## src/rtl/lshift_seq_if.sv

```systemverilog
// Handshake and data bundle for the multi-cycle logical left shifter.
//   master : requester side, drives start/data_in/shift_amount
//   slave  : shifter side, drives busy/done/data_out/carry_out
interface lshift_seq_if #(
  parameter int WIDTH   = 32,
  parameter int SHAMT_W = 6
);
  logic               start;
  logic [WIDTH-1:0]   data_in;
  logic [SHAMT_W-1:0] shift_amount;
  logic               busy;
  logic               done;
  logic [WIDTH-1:0]   data_out;
  logic               carry_out;

  modport master (
    output start, data_in, shift_amount,
    input  busy, done, data_out, carry_out
  );

  modport slave (
    input  start, data_in, shift_amount,
    output busy, done, data_out, carry_out
  );
endinterface

```

## src/rtl/lshift_seq.sv

```systemverilog
// Multi-cycle logical left shifter: one bit position per clock.
// Ports:
//   clk    rising-edge clock
//   rst_n  asynchronous active-low reset
//   bus    lshift_seq_if.slave
//            start         request, sampled only in IDLE
//            data_in       operand, captured on the accepted start
//            shift_amount  shift count, clamped to WIDTH
//            busy          high while not IDLE
//            done          one-cycle result-valid pulse
//            data_out      working/result register
//            carry_out     last bit shifted out of bit WIDTH-1
module lshift_seq #(
  parameter int WIDTH   = 32,
  parameter int SHAMT_W = 6
) (
  input  logic         clk,
  input  logic         rst_n,
  lshift_seq_if.slave  bus
);

  // count must be able to hold WIDTH itself (the clamped maximum)
  localparam int CNT_W = $clog2(WIDTH + 1);

  typedef enum logic [1:0] {
    IDLE  = 2'd0,
    SHIFT = 2'd1,
    DONE  = 2'd2
  } state_t;

  state_t             state_q, state_d;
  logic [CNT_W-1:0]   count_q;
  logic [WIDTH-1:0]   data_q;
  logic               carry_q;
  logic [CNT_W-1:0]   n_clamp;
  logic               accept;

  // Amounts of WIDTH or more all produce the same result as exactly WIDTH
  // shifts, so clamp here and keep the counter narrow.
  always_comb begin
    n_clamp = CNT_W'(WIDTH);
    if (32'(bus.shift_amount) < 32'(WIDTH))
      n_clamp = CNT_W'(bus.shift_amount);
  end

  assign accept = (state_q == IDLE) && bus.start;

  // State register
  always_ff @(posedge clk or negedge rst_n) begin
    if (!rst_n) state_q <= IDLE;
    else        state_q <= state_d;
  end

  // Next-state logic
  always_comb begin
    state_d = state_q;
    case (state_q)
      IDLE: begin
        if (accept)
          state_d = (n_clamp != '0) ? SHIFT : DONE;
      end
      SHIFT: begin
        // the edge seen with count==1 performs the final shift
        if (count_q == CNT_W'(1))
          state_d = DONE;
      end
      DONE:    state_d = IDLE;
      default: state_d = IDLE;
    endcase
  end

  // Datapath: operand capture, shifting, countdown. Outside SHIFT and the
  // accepting IDLE edge everything holds, so the result stays visible
  // from DONE until the next accepted start.
  always_ff @(posedge clk or negedge rst_n) begin
    if (!rst_n) begin
      count_q <= '0;
      data_q  <= '0;
      carry_q <= 1'b0;
    end else begin
      case (state_q)
        IDLE: begin
          if (accept) begin
            data_q  <= bus.data_in;
            carry_q <= 1'b0;
            count_q <= n_clamp;
          end
        end
        SHIFT: begin
          data_q  <= {data_q[WIDTH-2:0], 1'b0};
          carry_q <= data_q[WIDTH-1];
          count_q <= count_q - CNT_W'(1);
        end
        default: ;
      endcase
    end
  end

  // Outputs decode the state register only; no input reaches them
  // combinationally.
  assign bus.busy      = (state_q != IDLE);
  assign bus.done      = (state_q == DONE);
  assign bus.data_out  = data_q;
  assign bus.carry_out = carry_q;

endmodule

```

## src/flat_wrapper.sv

```systemverilog
// flat-port wrapper written by rule: the top's interface ports become plain ports
module lshift_seq_flat 
#(
  parameter int WIDTH   = 32,
  parameter int SHAMT_W = 6
)
  (clk, rst_n, bus_start, bus_data_in, bus_shift_amount, bus_busy, bus_done, bus_data_out, bus_carry_out);
  lshift_seq_if #(.WIDTH(WIDTH), .SHAMT_W(SHAMT_W)) bus_i ();
  input  logic clk;
  input  logic rst_n;
  input wire logic [$bits(bus_i.start)-1:0] bus_start;
  input wire logic [$bits(bus_i.data_in)-1:0] bus_data_in;
  input wire logic [$bits(bus_i.shift_amount)-1:0] bus_shift_amount;
  output wire logic [$bits(bus_i.busy)-1:0] bus_busy;
  output wire logic [$bits(bus_i.done)-1:0] bus_done;
  output wire logic [$bits(bus_i.data_out)-1:0] bus_data_out;
  output wire logic [$bits(bus_i.carry_out)-1:0] bus_carry_out;
  assign bus_i.start = bus_start;
  assign bus_i.data_in = bus_data_in;
  assign bus_i.shift_amount = bus_shift_amount;
  assign bus_busy = bus_i.busy;
  assign bus_done = bus_i.done;
  assign bus_data_out = bus_i.data_out;
  assign bus_carry_out = bus_i.carry_out;
  lshift_seq #(.WIDTH(WIDTH), .SHAMT_W(SHAMT_W)) u_core (.clk(clk), .rst_n(rst_n), .bus(bus_i));
endmodule
```

## config.mk

```make
export PLATFORM = ihp-sg13g2
export DESIGN_NAME = lshift_seq_flat
export DESIGN_NICKNAME = d
export VERILOG_FILES = /design/src/rtl/lshift_seq_if.sv /design/src/rtl/lshift_seq.sv /design/src/flat_wrapper.sv
export SDC_FILE = /design/constraint.sdc
export NUM_CORES = 1
export LEC_CHECK = 0
export ABC_AREA = 1
export BUFFER_PORTS_ARGS = -buffer_cell sg13g2_buf_2
export CAP_MARGIN = 20
export CORE_ASPECT_RATIO = 1.75
export CORE_UTILIZATION = 46
export CTS_CLUSTER_SIZE = 8
export DETAILED_ROUTE_END_ITERATION = 10
export GPL_TIMING_DRIVEN = 0
export MAX_ROUTING_LAYER = Metal4
export PLACE_DENSITY = 0.82
export SYNTH_ARGS = -nofsm -noshare
export SYNTH_HDL_FRONTEND = slang
export SYNTH_SLANG_ARGS = --single-unit
```

## constraint.sdc

```tcl
create_clock -name clk -period 0.8 [get_ports clk]
set_input_delay 0.04 -clock clk [delete_from_list [all_inputs] [get_ports clk]]
set_output_delay 0.04 -clock clk [all_outputs]
set_load 0.05 [all_outputs]
```

==> load_flow_metrics.sql <==
INSERT INTO impl_metrics (metric_group, metric, value, unit) VALUES
('cells_and_area', 'syn_to_final_growth', '40.5', '%'),
('run_status', 'violations_in_the_final_reports', 'negative setup slack', ''),
('clock_network', 'cts_tree', 'built', ''),
('yosys', 'synth_seq_cells', '41', ''),
('die', 'die_w', '103', 'µm'),
('yosys', 'syn_area_per_cell', '15.1', 'µm²'),
('setup_path', 'startpoint_type', 'register', ''),
('detailed_routing', 'length_of_routed_wiring_on_metal2', '5.46', 'mm'),
('sta', 'max-slew-margin-rel', '89.6', '%'),
('setup_path', 'endpoint_kind', 'register', ''),
('sta', 'final_period_minus_worst_setup_slack', '0.923', 'ns'),
('sta', 'maxSlewViolCount', '0', ''),
('cells_and_area', 'share_of_cells_above_drive_strength_1', '34.7', '%'),
('die', 'std_cell_rows', '31', ''),
('placed_design', 'detailedPlacementHpwl', '6.98', 'mm'),
('power', 'p_leak', '209', 'nW'),
('sta', 'timing.final.crit_share', '115', '%'),
('sta', 'number_of_max_fanout_violations_in_the_final_report', '0', ''),
('setup_path', 'max_stage_delay', '0.20', 'ns'),
('sta', 'setup_viol', '40', ''),
('die', 'die_area', '16000', 'µm²'),
('cells_and_area', 'layoutNonFillerInstCount', '375', ''),
('cells_and_area', 'insertedDiodeCount', '0', ''),
('yosys', 'syn_std_cell_area', '3770', 'µm²'),
('yosys', 'synth.yosys.warnings', '1', ''),
('die', 'nWellTaps', '0', ''),
('detailed_routing', 'route.detailed.drc', '0', ''),
('detailed_routing', 'drt-vias-per-instance', '5.89', ''),
('cells_and_area', 'layout.cells.most_common_list', 'sg13g2_buf_2 (78), sg13g2_inv_1 (47), sg13g2_nand2_1 (44)', ''),
('placed_design', 'io_buffer_count', '75', ''),
('setup_path', 'critical_path.slowest_cell', 'sg13g2_dfrbpq_2', ''),
('die', 'core-area', '7990', 'µm²'),
('setup_path', 'critical_path_peak_fanout', '7', ''),
('placed_design', 'gpl.final_weighted_congestion', '0.602', ''),
('cells_and_area', 'layout_commonest_cell', 'sg13g2_buf_2', ''),
('cells_and_area', 'nNetsFinal', '411', ''),
('sta', 'hold_slack', '0.0246', 'ns'),
('flow_run', 'drv.max_cap_violation_count', '0', ''),
('global_route', 'antenna_violations_before_repair', '0', ''),
('sta', 'setup_repair_after_global_routing_missed_its_margin', 'yes', ''),
('detailed_routing', 'drt-pass1-iter-count', '4', ''),
('detailed_routing', 'drt-wirelength-per-cell', '24.8', 'µm'),
('sta', 'finalClockSkew', '0.00596', 'ns'),
('global_route', 'grt_first_pass_wirelength', '14.3', 'mm'),
('run_status', 'status', 'finished with violations', ''),
('detailed_routing', 'metal3_wirelength', '3.39', 'mm'),
('clock_network', 'clk_latency_worst_skew_pair', '0.23', 'ns'),
('sta', 'report.final.hold_viol_count', '0', ''),
('placed_design', 'dpl_worst_slack', '-0.313', 'ns'),
('placed_design', 'placedCellCount', '345', ''),
('die', 'start_util', '47.2', '%'),
('die', 'io_pins', '76', ''),
('hold_path', 'min_delay_path_depth', '3', ''),
('yosys', 'mappedNetlistNets', '291', ''),
('cells_and_area', 'fin_area', '5300', 'µm²'),
('yosys', 'synthCells', '250', ''),
('sta', 'worstMarginPinSlew', '0.260', 'ns'),
('cells_and_area', 'layout.filler_cells', '404', ''),
('sta', 'layout_setup_ws', '-0.123', 'ns'),
('setup_path', 'rr_worst_depth', '8', ''),
('yosys', 'synth.yosys.seq_area_share', '53.3', '%'),
('detailed_routing', 'drt_iter0_drcs', '147', ''),
('detailed_routing', 'routed-wl-metal4', '462', 'µm'),
('setup_path', 'critical_path_arrival', '1.02', 'ns'),
('detailed_routing', 'antenna_violating_nets_post_route', '0', ''),
('setup_path', 'timing_worst_setup_path_type', 'register to register', ''),
('clock_network', 'cts.reportedPaths.clkPinSlew', '0.05', 'ns'),
('global_route', 'grt_max_degree', '9', ''),
('setup_path', 'worst_ep_required_time', '0.90', 'ns'),
('global_route', 'grt.total_usage', '11.5', '%'),
('clock_network', 'clock_tree.root_cell', 'sg13g2_buf_4', '');
-- routing by layer --
layer | part of all wire [%] | vias to the layer above | global-route usage [%]
Metal1 | - | 1104 | -
Metal2 | 59 | 1030 | 25.2
Metal3 | 36 | 73 | 9.48
Metal4 | 5.0 | 0 | 0.396
Metal5 | 0 | - | -
-- cell type report --
class	instances	area [µm²]	area share [%]
flip-flops and latches	41	2010	38.0
multi-input cells	150	1360	25.7
repair buffers	109	1240	23.3
inverters	45	276	5.21
plain buffers	14	241	4.56
clock buffers	9	131	2.47
clock inverters	7	38.1	0.719
-- sequential cells by signal, indices dropped and copies added (netlist names) --
register              flops
u_core.bus.data_out      32
u_core.bus.carry_out      1
u_core.state_q            2
u_core.count_q            6
-- timing repair --
action                                 in CTS  in global routing
setup endpoints to repair                  41                 43
setup buffers                              13                  2
hold buffers                                0                  1
pin swaps                                  17                 14
endpoints found under the hold margin       0                  1
gates resized for setup                    51                 19
-- worst max-delay path, delay by kind of cell (launching register included) --
family	cells	cell delay [ns]
buffers and inverters	4	0.30
DFF	1	0.20
and+or+nand+nor	4	0.30
-- kinds of logic after synthesis --
logic type | count (synthesis) | synth area share, %
compound gates | 75 | 19.6
buf+inv | 59 | 11.5
flops | 41 | 53.3
simple gates | 75 | 15.6
-- cells in the mapped netlist --
cell type        count  share of area (%)
sg13g2_nand2_2       2               0.58
sg13g2_nor2_2        1               0.29
sg13g2_a21oi_1       4               0.96
sg13g2_nor3_1        2               0.48
sg13g2_inv_1        42                6.1
sg13g2_dfrbpq_1     41                 53
sg13g2_nor4_1        1               0.29
sg13g2_nand2b_1      1               0.24
sg13g2_nand3b_1      1               0.34
sg13g2_o21ai_1      38                9.2
sg13g2_nor2b_1       1               0.24
sg13g2_inv_4         1               0.29
sg13g2_nand3_1       8                1.9
sg13g2_buf_8         4                2.5
sg13g2_buf_1         9                1.7
sg13g2_buf_2         1               0.24
sg13g2_nor2_1       11                2.1
sg13g2_inv_8         1               0.48
sg13g2_a22oi_1      33                9.5
sg13g2_nand2_1      47                9.1
sg13g2_inv_2         1               0.19
-- power breakdown --
part           internal [mW]  switching [mW]  total [mW]
Clock                  0.440           0.500       0.940
Combinational           2.44            3.51        5.96
Sequential              4.25           0.482        4.73
-- worst paths after layout --
check | startpoint | end | slack [ns]
hold / removal | bus_shift_amount[3] | u_core.count_q[3] | 0.02
setup / recovery | u_core.state_q[0] | u_core.state_q[1] | -0.12
setup reg to reg | u_core.state_q[0] | u_core.state_q[1] | -0.12
hold reg to reg | u_core.bus.data_out[15] | u_core.bus.data_out[15] | 0.31
min in group asynchronous | rst_n | u_core.bus.data_out[17] | 0.26
max in group asynchronous | rst_n | u_core.bus.data_out[0] | 0.18
Note: power is estimated with default switching activity, not from simulation.
